This run uses the ASAP7 PDK with modified .lib files. The gates' delay, capacitance and power values were changed, so the results differ from those of the original ASAP7. The other PDK files (.lef, .gds, wire RC) are unchanged.

File: src/rtl/uart_pkg.sv
// uart_pkg: shared defaults, FSM states and strobe index helpers for the UART baud generator
package uart_pkg;
  localparam int OSR_DEF = 16;
  localparam int DIV_W_DEF = 12;
  localparam int FRAC_W_DEF = 4;
  typedef enum logic {IDLE, RUN} baud_state_t;
  localparam int SMP_EARLY_IDX = OSR_DEF / 2 - 2;
  localparam int SMP_MID_IDX = OSR_DEF / 2 - 1;
  localparam int SMP_LATE_IDX = OSR_DEF / 2;
  localparam int BIT_END_IDX = OSR_DEF - 1;
  function automatic int smp_early_idx(input int osr);
    return osr / 2 - 2;
  endfunction
  function automatic int smp_mid_idx(input int osr);
    return osr / 2 - 1;
  endfunction
  function automatic int smp_late_idx(input int osr);
    return osr / 2;
  endfunction
  function automatic int bit_end_idx(input int osr);
    return osr - 1;
  endfunction
endpackage

File: src/rtl/uart_frac_acc.sv
// uart_frac_acc: fractional divisor accumulator; carry stretches the current oversample period by one clock.
// Present only when UART_BAUD_FRAC_EN is defined.
`ifdef UART_BAUD_FRAC_EN
module uart_frac_acc import uart_pkg::*; #(
  parameter int FRAC_W = FRAC_W_DEF
) (
  input  logic              clk,
  input  logic              rst_b,
  input  logic              clear,
  input  logic              step,
  input  logic [FRAC_W-1:0] frac,
  output logic              carry
);
  logic [FRAC_W-1:0] acc;
  logic [FRAC_W:0] sum;
  assign sum = {1'b0, acc} + {1'b0, frac};
  assign carry = sum[FRAC_W];
  always_ff @(posedge clk or negedge rst_b)
    if (!rst_b) acc <= '0;
    else if (clear) acc <= '0;
    else if (step) acc <= sum[FRAC_W-1:0];
endmodule
`endif

File: src/rtl/uart_baud_gen.sv
// uart_baud_gen: oversampling baud tick generator with early/mid/late sample strobes and bit-end strobe.
// Define UART_BAUD_FRAC_EN to enable the fractional divisor accumulator.
module uart_baud_gen import uart_pkg::*; #(
  parameter int OSR = OSR_DEF,
  parameter int DIV_W = DIV_W_DEF,
  parameter int FRAC_W = FRAC_W_DEF
) (
  input  logic                    clk,
  input  logic                    rst_b,
  input  logic                    en,
  input  logic                    baud_clear,
  input  logic [DIV_W-1:0]        cfg_div_int,
  input  logic [FRAC_W-1:0]       cfg_div_frac,
  output logic                    os_tick,
  output logic                    smp_early,
  output logic                    smp_mid,
  output logic                    smp_late,
  output logic                    bit_tick,
  output logic [$clog2(OSR)-1:0]  os_cnt
);
  localparam int OW = $clog2(OSR);
  localparam logic [OW-1:0] EARLY = OW'(smp_early_idx(OSR));
  localparam logic [OW-1:0] MID = OW'(smp_mid_idx(OSR));
  localparam logic [OW-1:0] LATE = OW'(smp_late_idx(OSR));
  localparam logic [OW-1:0] LAST = OW'(bit_end_idx(OSR));
  baud_state_t state, state_nx;
  logic [DIV_W-1:0] cnt, cnt_nx, d;
  logic [OW-1:0] os_cnt_nx;
  logic load, reload, c;
  assign d = (cfg_div_int < DIV_W'(2)) ? DIV_W'(2) : cfg_div_int;
`ifdef UART_BAUD_FRAC_EN
  uart_frac_acc #(.FRAC_W(FRAC_W)) u_frac_acc (
    .clk   (clk),
    .rst_b (rst_b),
    .clear (load || !en),
    .step  (reload),
    .frac  (cfg_div_frac),
    .carry (c)
  );
`else
  logic unused_frac;
  assign unused_frac = ^cfg_div_frac;
  assign c = 1'b0;
`endif
  // baud_clear wins over a coincident reload, so its strobe is dropped
  always_comb begin
    load = en && (state == IDLE || baud_clear);
    reload = en && state == RUN && !baud_clear && cnt == '0;
    state_nx = en ? RUN : IDLE;
    cnt_nx = load ? d - DIV_W'(1) :
             reload ? d - DIV_W'(1) + DIV_W'(c) :
             (en && state == RUN) ? cnt - DIV_W'(1) : '0;
    os_cnt_nx = (load || !en) ? '0 :
                reload ? ((os_cnt == LAST) ? '0 : os_cnt + OW'(1)) : os_cnt;
  end
  always_ff @(posedge clk or negedge rst_b)
    if (!rst_b) begin
      state <= IDLE;
      cnt <= '0;
      os_cnt <= '0;
      os_tick <= 1'b0;
      smp_early <= 1'b0;
      smp_mid <= 1'b0;
      smp_late <= 1'b0;
      bit_tick <= 1'b0;
    end else begin
      state <= state_nx;
      cnt <= cnt_nx;
      os_cnt <= os_cnt_nx;
      os_tick <= reload;
      smp_early <= reload && os_cnt == EARLY;
      smp_mid <= reload && os_cnt == MID;
      smp_late <= reload && os_cnt == LATE;
      bit_tick <= reload && os_cnt == LAST;
    end
endmodule

File: config.mk
export PLATFORM = asap7
export DESIGN_NAME = uart_baud_gen
export DESIGN_NICKNAME = d
export VERILOG_FILES = /design/src/rtl/uart_pkg.sv /design/src/rtl/uart_frac_acc.sv /design/src/rtl/uart_baud_gen.sv
export SDC_FILE = /design/constraint.sdc
export NUM_CORES = 1
export LEC_CHECK = 0
export ABC_CLOCK_PERIOD_IN_PS = 441
export BUFFER_PORTS_ARGS = -buffer_cell BUFx2_ASAP7_75t_R
export CORE_ASPECT_RATIO = 0.5
export CORE_MARGIN = 2
export CORE_UTILIZATION = 55
export CORNER = WC
export DETAILED_ROUTE_END_ITERATION = 10
export PLACE_DENSITY = 0.87
export SLEW_MARGIN = 10
export SYNTH_ARGS = -nofsm -noshare
export SYNTH_HDL_FRONTEND = slang
export SYNTH_HIERARCHICAL = 1
export SYNTH_MINIMUM_KEEP_SIZE = 0
export SYNTH_SLANG_ARGS = --single-unit
export WC_NLDM_LIB_FILES = /design/modified/asap7sc7p5t_AO_RVT_SS_nldm_211120.lib /design/modified/asap7sc7p5t_INVBUF_RVT_SS_nldm_220122.lib /design/modified/asap7sc7p5t_OA_RVT_SS_nldm_211120.lib /design/modified/asap7sc7p5t_SIMPLE_RVT_SS_nldm_211120.lib /design/modified/asap7sc7p5t_SEQ_RVT_SS_nldm_220123.lib
File: constraint.sdc
# times in ps, capacitances in fF
create_clock -name clk -period 441 [get_ports clk]
set_input_delay 22.05 -clock clk [delete_from_list [all_inputs] [get_ports clk]]
set_output_delay 22.05 -clock clk [all_outputs]
set_load 2 [all_outputs]
File: asap7_excerpts/config.mk
# Some lines of asap7/config.mk
# A value set with ?= is a default, which the design's own settings replace.
export DONT_USE_CELLS          = *x1p*_ASAP7* *xp*_ASAP7*
export DONT_USE_CELLS          += SDF* ICG*
export PLACE_DENSITY ?= 0.60
export MIN_ROUTING_LAYER       ?= M2
export MIN_CLK_ROUTING_LAYER   ?= M4
export MAX_ROUTING_LAYER       ?= M7
File: asap7_excerpts/tech.lef
# Some lines of asap7/lef/asap7_tech_1x_201209.lef
LAYER M1
  TYPE ROUTING ;
  DIRECTION VERTICAL ;
  PITCH 0.036 ;
  WIDTH 0.018 ;
END M1
LAYER M2
  TYPE ROUTING ;
  DIRECTION HORIZONTAL ;
  WIDTH 0.018 ;
  PITCH 0.045 0.036 ;
END M2
LAYER M3
  TYPE ROUTING ;
  DIRECTION VERTICAL ;
  PITCH 0.036 ;
  WIDTH 0.018 ;
END M3
LAYER M4
  TYPE ROUTING ;
  DIRECTION HORIZONTAL ;
  PITCH 0.048 ;
  WIDTH 0.024 ;
END M4
LAYER M5
  TYPE ROUTING ;
  DIRECTION VERTICAL ;
  PITCH 0.048 ;
  WIDTH 0.024 ;
END M5
LAYER M6
  TYPE ROUTING ;
  DIRECTION HORIZONTAL ;
  PITCH 0.064 ;
  WIDTH 0.032 ;
END M6
LAYER M7
  TYPE ROUTING ;
  DIRECTION VERTICAL ;
  PITCH 0.064 ;
  WIDTH 0.032 ;
  TYPE ROUTING ;
  DIRECTION VERTICAL ;
END M7
# Some lines of asap7/lef/asap7sc7p5t_28_R_1x_220121a.lef
SITE asap7sc7p5t
  CLASS CORE ;
  SIZE 0.054 BY 0.270 ;
END asap7sc7p5t
File: asap7_excerpts/setRC.tcl
# Some lines of asap7/setRC.tcl
# Resistance in kohm and capacitance in fF, per um of wire. Final timing uses extracted values instead.
set_layer_rc -layer M2 -resistance 4.62311E-02 -capacitance 1.84542E-01
set_layer_rc -layer M3 -resistance 3.63251E-02 -capacitance 1.53955E-01
set_layer_rc -layer M4 -resistance 2.03083E-02 -capacitance 1.89434E-01
set_layer_rc -layer M5 -resistance 1.93005E-02 -capacitance 1.71593E-01
set_layer_rc -layer M6 -resistance 1.18619E-02 -capacitance 1.76146E-01
set_layer_rc -layer M7 -resistance 1.25311E-02 -capacitance 1.47030E-01
set_wire_rc -signal -resistance 3.23151E-02 -capacitance 1.73323E-01
set_wire_rc -clock -resistance 5.13971E-02 -capacitance 1.44549E-01
File: asap7_excerpts/modified/cells.lib
/* modified .lib (not the original values) */
/* An excerpt, not the whole library; the values are the modified ones that the flow read. It holds,
   for a selection of cell families, the type with the most instances after synthesis (run 1). It
   also covers part of the worst setup path after synthesis (run 1). Some of that path's arcs have
   their delay table, with only the index points near the path's slews and loads. Where several
   tables fit an arc's edges, the slowest sets its delay; tables that set no delay on this path are
   left out. Further tables are examples, with their first few index points only. Units and nominal
   conditions, the same in each file, are given once. Everything else is left out. */
/* /design/modified/asap7sc7p5t_AO_RVT_SS_nldm_211120.lib (modified) */
library (asap7sc7p5t_AO_RVT_SS_nldm_211120) {
  delay_model : table_lookup;
  capacitive_load_unit (1,ff);
  leakage_power_unit : "1pW";
  time_unit : "1ps";
  voltage_unit : "1V";
  nom_voltage : 0.63;
  lu_table_template (delay_template_7x7_x1) {
    variable_1 : input_net_transition;
    variable_2 : total_output_net_capacitance;
  }
  cell (AO21x1_ASAP7_75t_R) {
    area : 0.08748;
    leakage_power () {
      value : 1787.04;
    }
    pin (Y) {
      direction : output;
      function : "(A1 * A2) + (B)";
      max_capacitance : 46.08;
      timing () {
        related_pin : "A1";
        timing_sense : positive_unate;
        timing_type : combinational;
        cell_rise (delay_template_7x7_x1) {
          index_1 ("5, 10");
          index_2 ("0.72, 1.44");
          values ( \
            "21.8321, 26.4778", \
            "22.9493, 27.5977" \
          );
        }
      }
    }
    pin (A1) {
      direction : input;
      capacitance : 0.601972;
    }
    pin (A2) {
      direction : input;
      capacitance : 0.618055;
    }
    pin (B) {
      direction : input;
      capacitance : 0.619095;
    }
  }
}
/* /design/modified/asap7sc7p5t_INVBUF_RVT_SS_nldm_220122.lib (modified) */
library (asap7sc7p5t_INVBUF_RVT_SS_nldm_211120) {
  lu_table_template (delay_template_7x7_x1) {
    variable_1 : input_net_transition;
    variable_2 : total_output_net_capacitance;
  }
  cell (BUFx2_ASAP7_75t_R) {
    area : 0.0729;
    leakage_power () {
      value : 2149.93;
    }
    pin (Y) {
      direction : output;
      function : "A";
      max_capacitance : 92.16;
      timing () {
        related_pin : "A";
        timing_sense : positive_unate;
        timing_type : combinational;
        cell_rise (delay_template_7x7_x1) {
          index_1 ("5, 10");
          index_2 ("1.44, 2.88, 5.76");
          values ( \
            "23.1867, 28.2196, 37.3971", \
            "24.989, 30.0443, 39.1275" \
          );
        }
      }
    }
    pin (A) {
      direction : input;
      capacitance : 0.683775;
    }
  }
  cell (INVx1_ASAP7_75t_R) {
    area : 0.04374;
    leakage_power () {
      value : 523.297;
    }
    pin (Y) {
      direction : output;
      function : "!A";
      max_capacitance : 46.08;
      timing () {
        related_pin : "A";
        timing_sense : negative_unate;
        timing_type : combinational;
        cell_rise (delay_template_7x7_x1) {
          index_1 ("5, 10");
          index_2 ("0.72, 1.44");
          values ( \
            "11.4264, 16.8168", \
            "13.4613, 18.8889" \
          );
        }
      }
    }
    pin (A) {
      direction : input;
      capacitance : 0.81606;
    }
  }
}
/* /design/modified/asap7sc7p5t_OA_RVT_SS_nldm_211120.lib (modified) */
library (asap7sc7p5t_OA_RVT_SS_nldm_211120) {
  lu_table_template (delay_template_7x7_x1) {
    variable_1 : input_net_transition;
    variable_2 : total_output_net_capacitance;
  }
  cell (OA21x2_ASAP7_75t_R) {
    area : 0.10206;
    leakage_power () {
      value : 1846.8;
    }
    pin (Y) {
      direction : output;
      function : "(A1 * B) + (A2 * B)";
      max_capacitance : 92.16;
      timing () {
        related_pin : "A1";
        timing_sense : positive_unate;
        timing_type : combinational;
        cell_rise (delay_template_7x7_x1) {
          index_1 ("5, 10, 20");
          index_2 ("1.44, 2.88, 5.76");
          values ( \
            "25.3657, 30.2396, 38.7463", \
            "26.6519, 31.5324, 40.042", \
            "29.5518, 34.4091, 42.9251" \
          );
        }
      }
    }
    pin (A1) {
      direction : input;
      capacitance : 0.743857;
    }
    pin (A2) {
      direction : input;
      capacitance : 0.78724;
    }
    pin (B) {
      direction : input;
      capacitance : 0.770832;
    }
  }
}
/* /design/modified/asap7sc7p5t_SIMPLE_RVT_SS_nldm_211120.lib (modified) */
library (asap7sc7p5t_SIMPLE_RVT_SS_nldm_211120) {
  lu_table_template (delay_template_7x7_x1) {
    variable_1 : input_net_transition;
    variable_2 : total_output_net_capacitance;
  }
  power_lut_template (power_template_7x7_x1) {
    variable_1 : input_transition_time;
    variable_2 : total_output_net_capacitance;
  }
  cell (AND2x2_ASAP7_75t_R) {
    area : 0.08748;
    leakage_power () {
      value : 2642.4;
    }
    pin (Y) {
      direction : output;
      function : "(A * B)";
      max_capacitance : 92.16;
      timing () {
        related_pin : "B";
        timing_sense : positive_unate;
        timing_type : combinational;
        cell_rise (delay_template_7x7_x1) {
          index_1 ("10, 20, 40");
          index_2 ("1.44, 2.88, 5.76");
          values ( \
            "22.5281, 26.8465, 34.4314", \
            "24.9754, 29.282, 36.8934", \
            "29.7574, 34.0464, 41.6412" \
          );
        }
      }
      internal_power () {
        related_pin : "B";
        rise_power (power_template_7x7_x1) {
          index_1 ("5, 10");
          index_2 ("1.44, 2.88, 5.76");
          values ( \
            "0.102748, 0.107225, 0.111201", \
            "0.101491, 0.105671, 0.109756" \
          );
        }
      }
    }
    pin (A) {
      direction : input;
      capacitance : 0.60412;
    }
    pin (B) {
      direction : input;
      capacitance : 0.662024;
    }
  }
  cell (AND3x1_ASAP7_75t_R) {
    area : 0.08748;
    pin (Y) {
      direction : output;
      function : "(A * B * C)";
      max_capacitance : 46.08;
      timing () {
        related_pin : "B";
        timing_sense : positive_unate;
        timing_type : combinational;
        cell_rise (delay_template_7x7_x1) {
          index_1 ("10, 20, 40");
          index_2 ("1.44, 2.88");
          values ( \
            "31.0313, 38.8179", \
            "32.8594, 40.6532", \
            "36.4207, 44.2021" \
          );
        }
      }
    }
    pin (A) {
      direction : input;
      capacitance : 0.740702;
    }
    pin (B) {
      direction : input;
      capacitance : 0.69003;
    }
    pin (C) {
      direction : input;
      capacitance : 0.688963;
    }
  }
  cell (AND4x1_ASAP7_75t_R) {
    area : 0.10206;
    pin (Y) {
      direction : output;
      function : "(A * B * C * D)";
      max_capacitance : 46.08;
      timing () {
        related_pin : "B";
        timing_sense : positive_unate;
        timing_type : combinational;
        cell_rise (delay_template_7x7_x1) {
          index_1 ("40, 80, 160, 320");
          index_2 ("1.44, 2.88, 5.76");
          values ( \
            "42.4056, 50.73, 65.605", \
            "48.8332, 57.3668, 72.3515", \
            "58.5293, 67.2098, 82.4448", \
            "73.4032, 82.3338, 97.8705" \
          );
        }
      }
    }
    pin (A) {
      direction : input;
      capacitance : 0.746632;
    }
    pin (B) {
      direction : input;
      capacitance : 0.68977;
    }
    pin (C) {
      direction : input;
      capacitance : 0.684867;
    }
    pin (D) {
      direction : input;
      capacitance : 0.710749;
    }
  }
  cell (AND5x2_ASAP7_75t_R) {
    area : 0.2916;
    pin (Y) {
      direction : output;
      function : "(A * B * C * D * E)";
      max_capacitance : 368.64;
      timing () {
        related_pin : "D";
        timing_sense : positive_unate;
        timing_type : combinational;
        cell_rise (delay_template_7x7_x1) {
          index_1 ("40, 80, 160");
          index_2 ("5.76, 11.52, 23.04");
          values ( \
            "61.8444, 77.5732, 106.446", \
            "67.1905, 82.9304, 111.862", \
            "74.9242, 91.1331, 120.157" \
          );
        }
      }
    }
    pin (A) {
      direction : input;
      capacitance : 1.2566;
    }
    pin (B) {
      direction : input;
      capacitance : 1.19489;
    }
    pin (C) {
      direction : input;
      capacitance : 1.23163;
    }
    pin (D) {
      direction : input;
      capacitance : 1.19068;
    }
    pin (E) {
      direction : input;
      capacitance : 1.17189;
    }
  }
  cell (NAND2x1_ASAP7_75t_R) {
    area : 0.08748;
    leakage_power () {
      value : 1172.88;
    }
    pin (Y) {
      direction : output;
      function : "(!A) + (!B)";
      max_capacitance : 46.08;
      timing () {
        related_pin : "A";
        timing_sense : negative_unate;
        timing_type : combinational;
        cell_rise (delay_template_7x7_x1) {
          index_1 ("5, 10");
          index_2 ("0.72, 1.44");
          values ( \
            "12.5298, 16.5029", \
            "13.9062, 17.9133" \
          );
        }
      }
    }
    pin (A) {
      direction : input;
      capacitance : 1.11913;
    }
    pin (B) {
      direction : input;
      capacitance : 1.11858;
    }
  }
  cell (NOR2x1_ASAP7_75t_R) {
    area : 0.08748;
    leakage_power () {
      value : 1054.97;
    }
    pin (Y) {
      direction : output;
      function : "(!A * !B)";
      max_capacitance : 46.08;
      timing () {
        related_pin : "A";
        timing_sense : negative_unate;
        timing_type : combinational;
        cell_rise (delay_template_7x7_x1) {
          index_1 ("5, 10");
          index_2 ("0.72, 1.44, 2.88");
          values ( \
            "10.598, 14.132, 21.1231", \
            "11.8384, 15.3987, 22.4184" \
          );
        }
      }
    }
    pin (A) {
      direction : input;
      capacitance : 1.04363;
    }
    pin (B) {
      direction : input;
      capacitance : 1.06078;
    }
  }
  cell (OR4x2_ASAP7_75t_R) {
    area : 0.11664;
    leakage_power () {
      value : 1927.91;
    }
    pin (Y) {
      direction : output;
      function : "(A) + (B) + (C) + (D)";
      max_capacitance : 92.16;
      timing () {
        related_pin : "A";
        timing_sense : positive_unate;
        timing_type : combinational;
        cell_rise (delay_template_7x7_x1) {
          index_1 ("5, 10");
          index_2 ("1.44, 2.88");
          values ( \
            "18.6565, 23.0316", \
            "20.2156, 24.5814" \
          );
        }
      }
    }
    pin (A) {
      direction : input;
      capacitance : 0.762319;
    }
    pin (B) {
      direction : input;
      capacitance : 0.70072;
    }
    pin (C) {
      direction : input;
      capacitance : 0.697446;
    }
    pin (D) {
      direction : input;
      capacitance : 0.722133;
    }
  }
  cell (TIEHIx1_ASAP7_75t_R) {
    area : 0.04374;
    leakage_power () {
      value : 0.654542;
    }
    pin (H) {
      direction : output;
      function : "1";
    }
  }
  cell (XNOR2x2_ASAP7_75t_R) {
    area : 0.16038;
    leakage_power () {
      value : 2591.17;
    }
    pin (Y) {
      direction : output;
      function : "(A * B) + (!A * !B)";
      max_capacitance : 92.16;
      timing () {
        related_pin : "B";
        timing_sense : positive_unate;
        timing_type : combinational;
        when : "A";
        cell_rise (delay_template_7x7_x1) {
          index_1 ("10, 20, 40");
          index_2 ("1.44, 2.88, 5.76");
          values ( \
            "35.7466, 42.0523, 52.951", \
            "39.1917, 45.4826, 56.371", \
            "46.4971, 52.7497, 63.6414" \
          );
        }
      }
      internal_power () {
        related_pin : "B";
        when : "!A";
        rise_power (power_template_7x7_x1) {
          index_1 ("5, 10, 20");
          index_2 ("1.44, 2.88");
          values ( \
            "0.421292, 0.427302", \
            "0.417437, 0.423321", \
            "0.413634, 0.419552" \
          );
        }
      }
    }
    pin (A) {
      direction : input;
      capacitance : 1.34426;
    }
    pin (B) {
      direction : input;
      capacitance : 1.2796;
    }
  }
}
/* /design/modified/asap7sc7p5t_SEQ_RVT_SS_nldm_220123.lib (modified) */
library (asap7sc7p5t_SEQ_RVT_SS_nldm_220123) {
  lu_table_template (delay_template_7x7) {
    variable_1 : input_net_transition;
    variable_2 : total_output_net_capacitance;
  }
  power_lut_template (passive_power_template_7x1) {
    variable_1 : input_transition_time;
  }
  cell (DFFASRHQNx1_ASAP7_75t_R) {
    area : 0.37908;
    leakage_power () {
      value : 2602.85;
    }
    pin (QN) {
      direction : output;
      function : "IQN";
      max_capacitance : 46.08;
      timing () {
        related_pin : "CLK";
        timing_sense : non_unate;
        timing_type : rising_edge;
        cell_rise (delay_template_7x7) {
          index_1 ("5, 10");
          index_2 ("2.88, 5.76");
          values ( \
            "118.37, 145.594", \
            "120.63, 147.853" \
          );
        }
      }
    }
    pin (CLK) {
      direction : input;
      capacitance : 0.607575;
      internal_power () {
        when : "(!D * !RESETN * !SETN * !QN)";
        rise_power (passive_power_template_7x1) {
          index_1 ("5, 10, 20");
          values ( \
            "0.14222, 0.141166, 0.139498" \
          );
        }
      }
    }
    pin (D) {
      direction : input;
      capacitance : 0.738935;
    }
    pin (RESETN) {
      direction : input;
      capacitance : 0.985635;
    }
    pin (SETN) {
      direction : input;
      capacitance : 1.43697;
    }
    ff (IQN,IQNN) {
      clear : "!SETN";
      clocked_on : "CLK";
      next_state : "!D";
      preset : "!RESETN";
    }
  }
}
Results with the modified .lib:
* Use of the excerpt's cells after synthesis (run 1)
** Instances and area
- DFFASRHQNx1 :: count 22, area of all instances 8.340 µm²
- INVx1 :: count 17, area of all instances 0.744 µm²
- XNOR2x2 :: count 12, area of all instances 1.925 µm²
- AND2x2 :: count 9, area of all instances 0.787 µm²
- AND3x1 :: count 7, area of all instances 0.612 µm²
- AO21x1 :: count 7, area of all instances 0.612 µm²
- OA21x2 :: count 4, area of all instances 0.408 µm²
- NOR2x1 :: count 4, area of all instances 0.350 µm²
- OR4x2 :: count 3, area of all instances 0.350 µm²
- NAND2x1 :: count 3, area of all instances 0.262 µm²
- AND4x1 :: count 2, area of all instances 0.204 µm²
- BUFx2 :: count 2, area of all instances 0.146 µm²
- AND5x2 :: count 1, area of all instances 0.292 µm²
- TIEHIx1 :: count 1, area of all instances 0.044 µm²
- types not in the excerpt (16) :: count 32, area of all instances 3.893 µm²
- total :: count 126, area of all instances 18.969 µm²

* Worst setup path after synthesis (run 1), arc by arc
OpenSTA, ideal clock, no wires.
** Launch
- Path kind :: register -> register
- Launch clock arrival :: 0.0 ps
** Arc by arc
- DFFASRHQNx1 :: arc CLK->QN, transitions rise->rise, input slew 0.0 ps, load 4.50 fF, arc delay 131.4 ps
- AND4x1 :: arc B->Y, transitions rise->rise, input slew 102.4 ps, load 3.30 fF, arc delay 62.3 ps
- AND5x2 :: arc D->Y, transitions rise->rise, input slew 45.3 ps, load 4.50 fF, arc delay 59.1 ps
- AND3x1 :: arc B->Y, transitions rise->rise, input slew 35.4 ps, load 2.60 fF, arc delay 41.9 ps
- XNOR2x2 :: arc B->Y, transitions rise->rise, input slew 36.1 ps, load 0.66 fF, arc delay 41.7 ps
- AND2x2 :: arc B->Y, transitions rise->rise, input slew 17.4 ps, load 0.74 fF, arc delay 22.2 ps
** End of the path
- Arrival time :: 358.7 ps
- Data required time :: 400.3 ps
- Slack :: 41.7 ps

Results with the modified .lib:
==> results.json, run 1 <==
{
  "synth-async-reset-ratio_pct": 100,
  "fmax_ghz": 2.47,
  "power_mw": 0.0812,
  "max_stage_delay_ps": 147,
  "drt_iter0_markers": 45,
  "r2r_start": "cnt[4]$_DFF_PN0_",
  "setup_ws_ps": 36.5,
  "rsz0062_at_grt": "no",
  "finalCriticalPeriod_ps": 404,
  "clockBufferDepth": 2,
  "grt_pass1_vias": 1378,
  "worstSetupPathType": "reg2reg",
  "end_kind": "register",
  "track_usage_pct": 4.61,
  "peakVddDrop_mv": 1.35,
  "via_count": 1435,
  "path_buf_inv": 0,
  "grt_pass1_wl_um": 611,
  "cts.clk_slew.worst_paths_ps": 74,
  "clk_latency_ps": 78,
  "critPathLaunchType": "register",
  "place_inst": 204,
  "die_width_um": 12.3,
  "final_cells": 231,
  "drc": 0,
  "final.period_utilization_pct": 91.7,
  "cp.required_ps": 488,
  "power_density_mw_per_mm2": 3280,
  "ant_nets": 0,
  "p_sw_mw": 0.0368,
  "layout-drive-gt1-share_pct": 46.3,
  "syn_inst": 126,
  "synth_cell_types": 30,
  "p_int_mw": 0.0442,
  "path_max_fanout": 12,
  "gp_congestion": 0.521,
  "whs_ps": 5.57,
  "finalSetupViolCount": 0,
  "worst_slew_pin_slew_ps": 185,
  "worstRegToRegCells": 4,
  "m2Wirelength_um": 137,
  "syn2layout_area_growth_pct": 30.7,
  "dominantRegCellSynth": "DFFASRHQNx1",
  "crit_chain": "AND4x1 > NAND3x1 > AOI21x1 > AO33x2",
  "grt_max_degree": 23,
  "synth_area_um2": 19.0,
  "holdCritPathClass": "in2reg",
  "grt_overflow": 0,
  "crit_family": "flip-flops",
  "m3WireLength_um": 173,
  "numPortBuffers": 24,
  "syn_avg_cell_area_um2": 0.151,
  "clock_skew_ps": 11.0,
  "die_h_um": 8.15,
  "placementRows": 14,
  "clockRootBuffer": "BUFx2",
  "ys_ff_latch": 22,
  "htreeDepth": 1,
  "whs_endpoint": "cnt[2]$_DFF_PN0_",
  "m4_length_um": 53,
  "p_comb_share_pct": 39.3,
  "dieArea_um2": 100,
  "cpMaxStageDelayCell": "DFFASRHQNx1",
  "layout.nets": 224,
  "cts.sinks": 22,
  "cts_buffers": 3,
  "cts_setup_buffers": 0,
  "hold_start": "cfg_div_int[2]",
  "power_frac_clock_pct": 31.2,
  "setup-tns-final_ps": 0,
  "hold_violations": 0,
  "cap_viol_max_count": 0,
  "start_util_pct": 61.1,
  "post_cts_resize_count": 0,
  "status": "complete, no violations",
  "rr_endpoint": "cnt[11]$_DFF_PN0_",
  "rrSetupSlack_ps": 37,
  "yosysSeqAreaShare_pct": 44.0,
  "slew_viol_final": 0,
  "maxSlewHeadroom_pct": 42.2,
  "viasPerCell": 6.21,
  "post-dp-hpwl_um": 287,
  "fp.coreArea_um2": 31.0,
  "ios": 29,
  "routedWlPerCell_um": 1.61,
  "wl_um": 373,
  "pwr-share-seq_pct": 29.5,
  "diodes": 0,
  "cts_tree": "done",
  "drt_first_pass_iters": 4,
  "power_leakage_nw": 238,
  "critPathArrivalTime_ps": 451,
  "swShare_pct": 45.3,
  "yosysWarnings": 32,
  "place_ws_ps": 48.0,
  "hold_depth": 4
}
-- metal layers --
metal / global-route usage (%) / share of wire [%] / up-vias
M7: 0 / 0 / -
M3: 9.04 / 46 / 97
M1: - / - / 571
M4: 2.26 / 14 / 5
M6: 0 / 0 / 0
M2: 10.1 / 37 / 762
M5: 1.07 / 2.1 / 0
-- kinds of logic after synthesis --
| kind of cell | count (synthesis) | share of synthesized area (%) |
|---|---|---|
| and+or+nand+nor | 43 | 23.3 |
| AOI/OAI and AO/OA | 26 | 14.9 |
| DFF | 22 | 44.0 |
| buffers and inverters | 19 | 4.69 |
| xor gates and xnor gates | 15 | 12.9 |
| other | 1 | 0.231 |
-- stage by stage --
step                      instance area [µm²]  utilization [%]
after CTS                                24.6             79.4
after detailed placement                 22.8             73.5
final                                    24.8             79.9
after floorplan                          19.9                -
after global placement                   22.8             73.5
after global routing                     24.8             79.9
-- worst max path at each step --
stage | slack (ps) | depth (start not counted) | startpoint | end
floorplan | 42 | 5 | cnt[5]$_DFF_PN0_ | os_cnt[3]$_DFFE_PN0P_
global placement | 51 | 5 | cnt[4]$_DFF_PN0_ | cnt[10]$_DFF_PN0_
detailed placement | 48 | 5 | cnt[4]$_DFF_PN0_ | cnt[10]$_DFF_PN0_
CTS | 33 | 4 | cnt[4]$_DFF_PN0_ | cnt[11]$_DFF_PN0_
global route | 18 | 4 | cnt[4]$_DFF_PN0_ | cnt[11]$_DFF_PN0_
finish | 37 | 4 | cnt[4]$_DFF_PN0_ | cnt[11]$_DFF_PN0_
-- sequential cells by signal, indices dropped and copies added, names as in the netlist --
| signal | count |
|---|---|
| smp_late | 1 |
| state | 1 |
| bit_tick | 1 |
| os_tick | 1 |
| smp_mid | 1 |
| smp_early | 1 |
| os_cnt | 4 |
| cnt | 12 |
-- cell usage after synthesis (3+ instances only) --
cell type    count  share of area (%)
AND3x1           7                3.2
AND5x1           3                1.8
AO21x1           7                3.2
AO32x1           6                3.7
INVx1           17                3.9
AOI21x1          5                3.1
NOR2x1           4                1.8
OR3x1            3                1.4
XNOR2x2         12                 10
DFFASRHQNx1     22                 44
NAND2x1          3                1.4
OR4x2            3                1.8
OA21x2           4                2.2
AND2x2           9                4.2
-- worst register-to-register path: stages (launching register included) --
cell,delay (ps)
DFFASRHQNx1,147
AND4x1,61
NAND3x1,40
AOI21x1,66
AO33x2,59
-- final cells by class --
type	count	area, µm²
inverters	17	0.744
clock inverters	1	0.0729
flip-flops and latches	22	8.34
clock buffers	3	0.219
fillers	150	6.24
well taps	28	0.816
tie cells	22	0.962
repair buffers	54	3.94
multi-input cells	84	9.70
-- power by group through the flow --
stage / clock, mW / sequential [mW] / combinational, mW
after floorplan: 0 / 0.0255 / 0.0198
after global placement: 0 / 0.0245 / 0.0281
after detailed placement: 0 / 0.0246 / 0.0286
after CTS: 0.0254 / 0.0240 / 0.0314
after global routing: 0.0272 / 0.0242 / 0.0332
final: 0.0253 / 0.0240 / 0.0319
-- timing repair --
item                                    in CTS  in global routing
hold buffers                                21                  2
endpoints found under the setup margin       0                  0
hold endpoints to repair                    36                  2
-- cell usage in the layout (no fill, tap or decap), types with 2 or more instances in the layout --
master	synthesis	routed
AND2x2	9	9
AND3x1	7	7
AND3x2	2	2
AND4x1	2	2
AND5x1	3	3
AO21x1	7	7
AO32x1	6	6
AOI21x1	5	5
BUFx2	2	57
DFFASRHQNx1	22	22
INVx1	17	17
NAND2x1	3	3
NAND3x1	2	2
NOR2x1	4	4
OA21x2	4	4
OR3x1	3	3
OR4x2	3	3
TIEHIx1	1	22
XNOR2x1	2	2
XNOR2x2	12	12
(Power assumes the default switching activity.)
==> inputs of run 2 (changes only) <==
--- a/config.mk
+++ b/config.mk
@@ -13,6 +13,7 @@
 export CORNER = WC
 export DETAILED_ROUTE_END_ITERATION = 10
 export PLACE_DENSITY = 0.87
+export REMOVE_ABC_BUFFERS = 1
 export SLEW_MARGIN = 10
 export SYNTH_ARGS = -nofsm -noshare
 export SYNTH_HDL_FRONTEND = slang
Results with the modified .lib:
==> results.json, run 2 (synthesis gave the netlist of run 1 again) <==
{
  "final_cells": 228,
  "ant_nets": 0,
  "cts.sinks": 22,
  "layout.nets": 221,
  "numPortBuffers": 24,
  "cts_setup_buffers": 0,
  "via_count": 1408,
  "final_common_cell": "BUFx2",
  "setup-tns-final_ps": 0,
  "drc": 0,
  "place_inst": 203,
  "rsz0062_at_grt": "no",
  "placementRows": 14,
  "post-dp-hpwl_um": 282,
  "path_max_fanout": 5,
  "wl_um": 362,
  "cts.clk_slew.worst_paths_ps": 69,
  "reg_top3": "cnt: 12 flops, os_cnt: 4 flops",
  "critPathLaunchType": "register",
  "grt_max_degree": 23,
  "gp_congestion": 0.524,
  "drt_first_pass_iters": 3,
  "die_width_um": 12.3,
  "fillers": 148,
  "cap_viol_max_count": 0,
  "dpl_cell_area_um2": 22.7,
  "fmax_ghz": 2.36,
  "fp.coreArea_um2": 31.0,
  "dieArea_um2": 100,
  "status": "complete, no violations",
  "syn2layout_area_growth_pct": 29.7,
  "start_util_pct": 61.1,
  "end_kind": "register",
  "maxSlewHeadroom_pct": 44.3,
  "htreeDepth": 1,
  "clk_latency_ps": 77,
  "power_leakage_nw": 236,
  "largest_reg_flops": 12,
  "power_density_mw_per_mm2": 3370,
  "grt_pass1_vias": 1307,
  "design_area_um2": 24.6,
  "critPathArrivalTime_ps": 470,
  "worst_slew_pin_slew_ps": 178,
  "utilization_pct": 79.3,
  "drt_iter0_markers": 36,
  "slew_viol_final": 0,
  "ios": 29,
  "cp.required_ps": 488,
  "holdCritPathClass": "in2reg",
  "layout_common_cells": "54 x BUFx2, 22 x DFFASRHQNx1, 22 x TIEHIx1",
  "die_h_um": 8.15,
  "clock_skew_ps": 8.74,
  "finalCriticalPeriod_ps": 423,
  "diodes": 0,
  "routedWlPerCell_um": 1.59,
  "layout-drive-gt1-share_pct": 45.5,
  "regMostFlops": "cnt",
  "grt_pass1_wl_um": 615,
  "peakVddDrop_mv": 1.37,
  "cts_buffers": 3,
  "grt_overflow": 0,
  "hold_violations": 0,
  "viasPerCell": 6.18,
  "final.period_utilization_pct": 96.0,
  "cts_tree": "done",
  "track_usage_pct": 4.63,
  "clockRootBuffer": "BUFx2",
  "finalSetupViolCount": 0,
  "worstSetupPathType": "reg2reg",
  "clockBufferDepth": 2
}
[run 2: power breakdown]
group	switching (mW)	internal, mW
Combinational	0.0159	0.0151
Clock	0.0178	0.00987
Sequential	0.00237	0.0218
Total	0.0361	0.0467
[run 2: final timing paths]
| path | startpoint | endpoint | slack [ps] | cells after the start |
|---|---|---|---|---|
| setup reg to reg | cnt[3]$_DFF_PN0_ | cnt[10]$_DFF_PN0_ | 18 | 5 |
| hold reg to reg | os_cnt[3]$_DFFE_PN0P_ | smp_early$_DFF_PN0_ | 129 | 1 |
| hold / removal | cfg_div_int[2] | cnt[2]$_DFF_PN0_ | 2 | 4 |
| min in group asynchronous | rst_b | cnt[11]$_DFF_PN0_ | 17 | 4 |
| max in group asynchronous | rst_b | bit_tick$_DFF_PN0_ | 369 | 4 |
| setup / recovery | cnt[3]$_DFF_PN0_ | cnt[10]$_DFF_PN0_ | 18 | 5 |
[run 2: routing by layer]
metal  routed length (µm)  up-vias  track usage, %  part of all wire [%]
M3                    163       89            8.74                    45
M2                    141      745            10.2                    39
M4                     48       10            2.38                    13
M7                      0        -               0                     0
M6                      0        0               0                     0
M5                      8        0            1.28                   2.2
M1                      -      564               -                     -
[run 2: what timing repair did]
item,in CTS,in global routing
hold buffers,20,1
resized for setup,0,0
hold endpoints to repair,35,1
[run 2: layout make-up]
cell class / instances / area (µm²) / share of cell area, %
repair buffers: 51 / 3.72 / 15.1
clock buffers: 4 / 0.335 / 1.36
well taps: 28 / 0.816 / 3.32
inverters: 17 / 0.744 / 3.02
tie cells: 22 / 0.962 / 3.91
multi-input cells: 84 / 9.70 / 39.4
flip-flops and latches: 22 / 8.34 / 33.9
[run 2: per-stage QoR]
stage,total power [mW],hold slack (ps),worst slack (ps)
floorplan,0.0450,-12.4,41.7
global placement,0.0524,34.0,35.5
detailed placement,0.0528,33.8,30.1
CTS,0.0825,2.73,21.9
global route,0.0859,0.173,9.45
finish,0.0830,2.41,17.7
[run 2: worst max-delay path: stages (launching register included)]
cell and delay (ps):
DFFASRHQNx1 159, AND5x1 78, AND5x1 59, AND2x2 32, XNOR2x2 35, AO22x1 29
==> inputs of run 3 (changes only) <==
--- a/config.mk
+++ b/config.mk
@@ -12,9 +12,10 @@
 export CORE_UTILIZATION = 55
 export CORNER = WC
 export DETAILED_ROUTE_END_ITERATION = 10
+export GPL_TIMING_DRIVEN = 0
+export MAX_ROUTING_LAYER = M5
 export PLACE_DENSITY = 0.87
 export REMOVE_ABC_BUFFERS = 1
-export SLEW_MARGIN = 10
 export SYNTH_ARGS = -nofsm -noshare
 export SYNTH_HDL_FRONTEND = slang
 export SYNTH_HIERARCHICAL = 1
Results with the modified .lib:
==> results.json, run 3 (synthesis gave the netlist of run 1 again) <==
{
  "drt_iter0_markers": 41,
  "hold_start": "cfg_div_int[2]",
  "critPathLaunchType": "register",
  "clock_skew_ps": 11.0,
  "regArea_um2": 8.34,
  "die_width_um": 12.3,
  "viasPerCell": 6.19,
  "path_max_fanout": 6,
  "syn2layout_area_growth_pct": 27.6,
  "crit_chain": "AND4x1 > AND5x2 > AND3x1 > XNOR2x2 > AND2x2",
  "place_inst": 197,
  "grt_overflow": 0,
  "final.period_utilization_pct": 96.7,
  "cts_buffers": 3,
  "regMostFlops": "cnt",
  "final_common_cell": "BUFx2",
  "cts.sinks": 22,
  "layout-drive-gt1-share_pct": 44.1,
  "start_util_pct": 61.1,
  "utilization_pct": 78.0,
  "finalSetupViolCount": 0,
  "power_mw": 0.0796,
  "via_count": 1380,
  "clockBufferDepth": 2,
  "placementRows": 14,
  "finalCriticalPeriod_ps": 426,
  "holdCritPathClass": "in2reg",
  "fillers": 156,
  "htreeDepth": 1,
  "cpMaxStageDelayCell": "DFFASRHQNx1",
  "place_ws_ps": 28.6,
  "die_h_um": 8.15,
  "worst_slew_pin_slew_ps": 182,
  "status": "complete, no violations",
  "drc": 0,
  "fp.coreArea_um2": 31.0,
  "critPathArrivalTime_ps": 478,
  "cts.clk_slew.worst_paths_ps": 70,
  "gp_congestion": 0.569,
  "layout_common_cells": "49 x BUFx2, 22 x DFFASRHQNx1, 22 x TIEHIx1",
  "hold_depth": 4,
  "worstRegToRegCells": 5,
  "cap_viol_max_count": 0,
  "power_density_mw_per_mm2": 3290,
  "numPortBuffers": 24,
  "diodes": 0,
  "design_area_um2": 24.2,
  "setup-tns-final_ps": 0,
  "cp.required_ps": 492,
  "slew_viol_final": 0,
  "multi_input_area_um2": 9.70,
  "clk_latency_ps": 79,
  "drt_first_pass_iters": 4,
  "clockRootBuffer": "BUFx2",
  "rrSetupSlack_ps": 15,
  "reg_top3": "cnt: 12 flops, os_cnt: 4 flops",
  "wl_um": 355,
  "dpl_cell_area_um2": 22.3,
  "end_kind": "register",
  "cts_tree": "done",
  "path_buf_inv": 0,
  "dieArea_um2": 100,
  "max_stage_delay_ps": 164,
  "rsz0062_at_grt": "no",
  "cts_setup_buffers": 0,
  "fmax_ghz": 2.35,
  "hold_violations": 0,
  "r2r_start": "cnt[5]$_DFF_PN0_",
  "whs_endpoint": "cnt[2]$_DFF_PN0_",
  "grt_max_degree": 23,
  "crit_family": "simple AND/OR/NAND/NOR gates",
  "post-dp-hpwl_um": 276,
  "ios": 29,
  "worstSetupPathType": "reg2reg",
  "maxSlewHeadroom_pct": 43.0,
  "routedWlPerCell_um": 1.59,
  "grt_pass1_vias": 1323,
  "whs_ps": 2.06,
  "peakVddDrop_mv": 1.09,
  "power_leakage_nw": 229,
  "grt_pass1_wl_um": 582,
  "ant_nets": 0,
  "track_usage_pct": 5.84,
  "largest_reg_flops": 12,
  "setup_ws_ps": 14.6,
  "final_cells": 223,
  "layout.nets": 216,
  "rr_endpoint": "os_cnt[3]$_DFFE_PN0P_"
}
[run 3: changes by cell type in the layout (fill, tap and decap cells not counted)]
| cell | before | now |
|---|---|---|
| INVx3 | 0 | 1 |
| BUFx4f | 1 | 0 |
| BUFx2 | 54 | 49 |
[run 3: repair_timing]
item | in CTS | in global routing
gates resized for setup | 0 | 0
endpoints found under the hold margin | 36 | 1
hold buffers | 21 | 1
[run 3: final cells by class]
type / instances / area share, %
Multi-Input combinational cell: 84 / 40.1
Sequential cell: 22 / 34.5
Timing Repair Buffer: 46 / 13.9
Tie cell: 22 / 3.98
Tap cell: 28 / 3.37
Inverter: 17 / 3.07
Clock buffer: 3 / 0.904
Clock inverter: 1 / 0.301
[run 3: worst max path at each step]
| stage | from | end | cells past startpoint |
|---|---|---|---|
| final | cnt[5]$_DFF_PN0_ | os_cnt[3]$_DFFE_PN0P_ | 5 |
| after global routing | cnt[5]$_DFF_PN0_ | os_cnt[3]$_DFFE_PN0P_ | 5 |
| after CTS | cnt[5]$_DFF_PN0_ | os_cnt[3]$_DFFE_PN0P_ | 5 |
| after detailed placement | cnt[0]$_DFF_PN0_ | cnt[10]$_DFF_PN0_ | 5 |
| after global placement | cnt[5]$_DFF_PN0_ | os_cnt[3]$_DFFE_PN0P_ | 5 |
| after floorplan | cnt[5]$_DFF_PN0_ | os_cnt[3]$_DFFE_PN0P_ | 5 |
[run 3: power by group]
group	switching (mW)	internal [mW]	total, mW
logic	0.0142	0.0141	0.0286
clock network	0.0188	0.00696	0.0258
registers	0.00348	0.0218	0.0253
total	0.0365	0.0429	0.0796
[run 3: tightest hold or removal path, cell delays in order]
cell     delay [ps]
BUFx2            26
INVx1            29
XNOR2x1          19
AO21x1           28
[run 3: per-layer routing]
| metal | GRT usage, % | wire, µm | share of wire, % | up-vias |
|---|---|---|---|---|
| M5 | 1.36 | 11 | 3.1 | 0 |
| M2 | 9.65 | 143 | 40 | 736 |
| M6 | - | 0 | 0 | 0 |
| M4 | 2.10 | 40 | 11 | 8 |
| M7 | - | 0 | 0 | - |
| M1 | - | - | - | 555 |
| M3 | 8.77 | 158 | 45 | 81 |
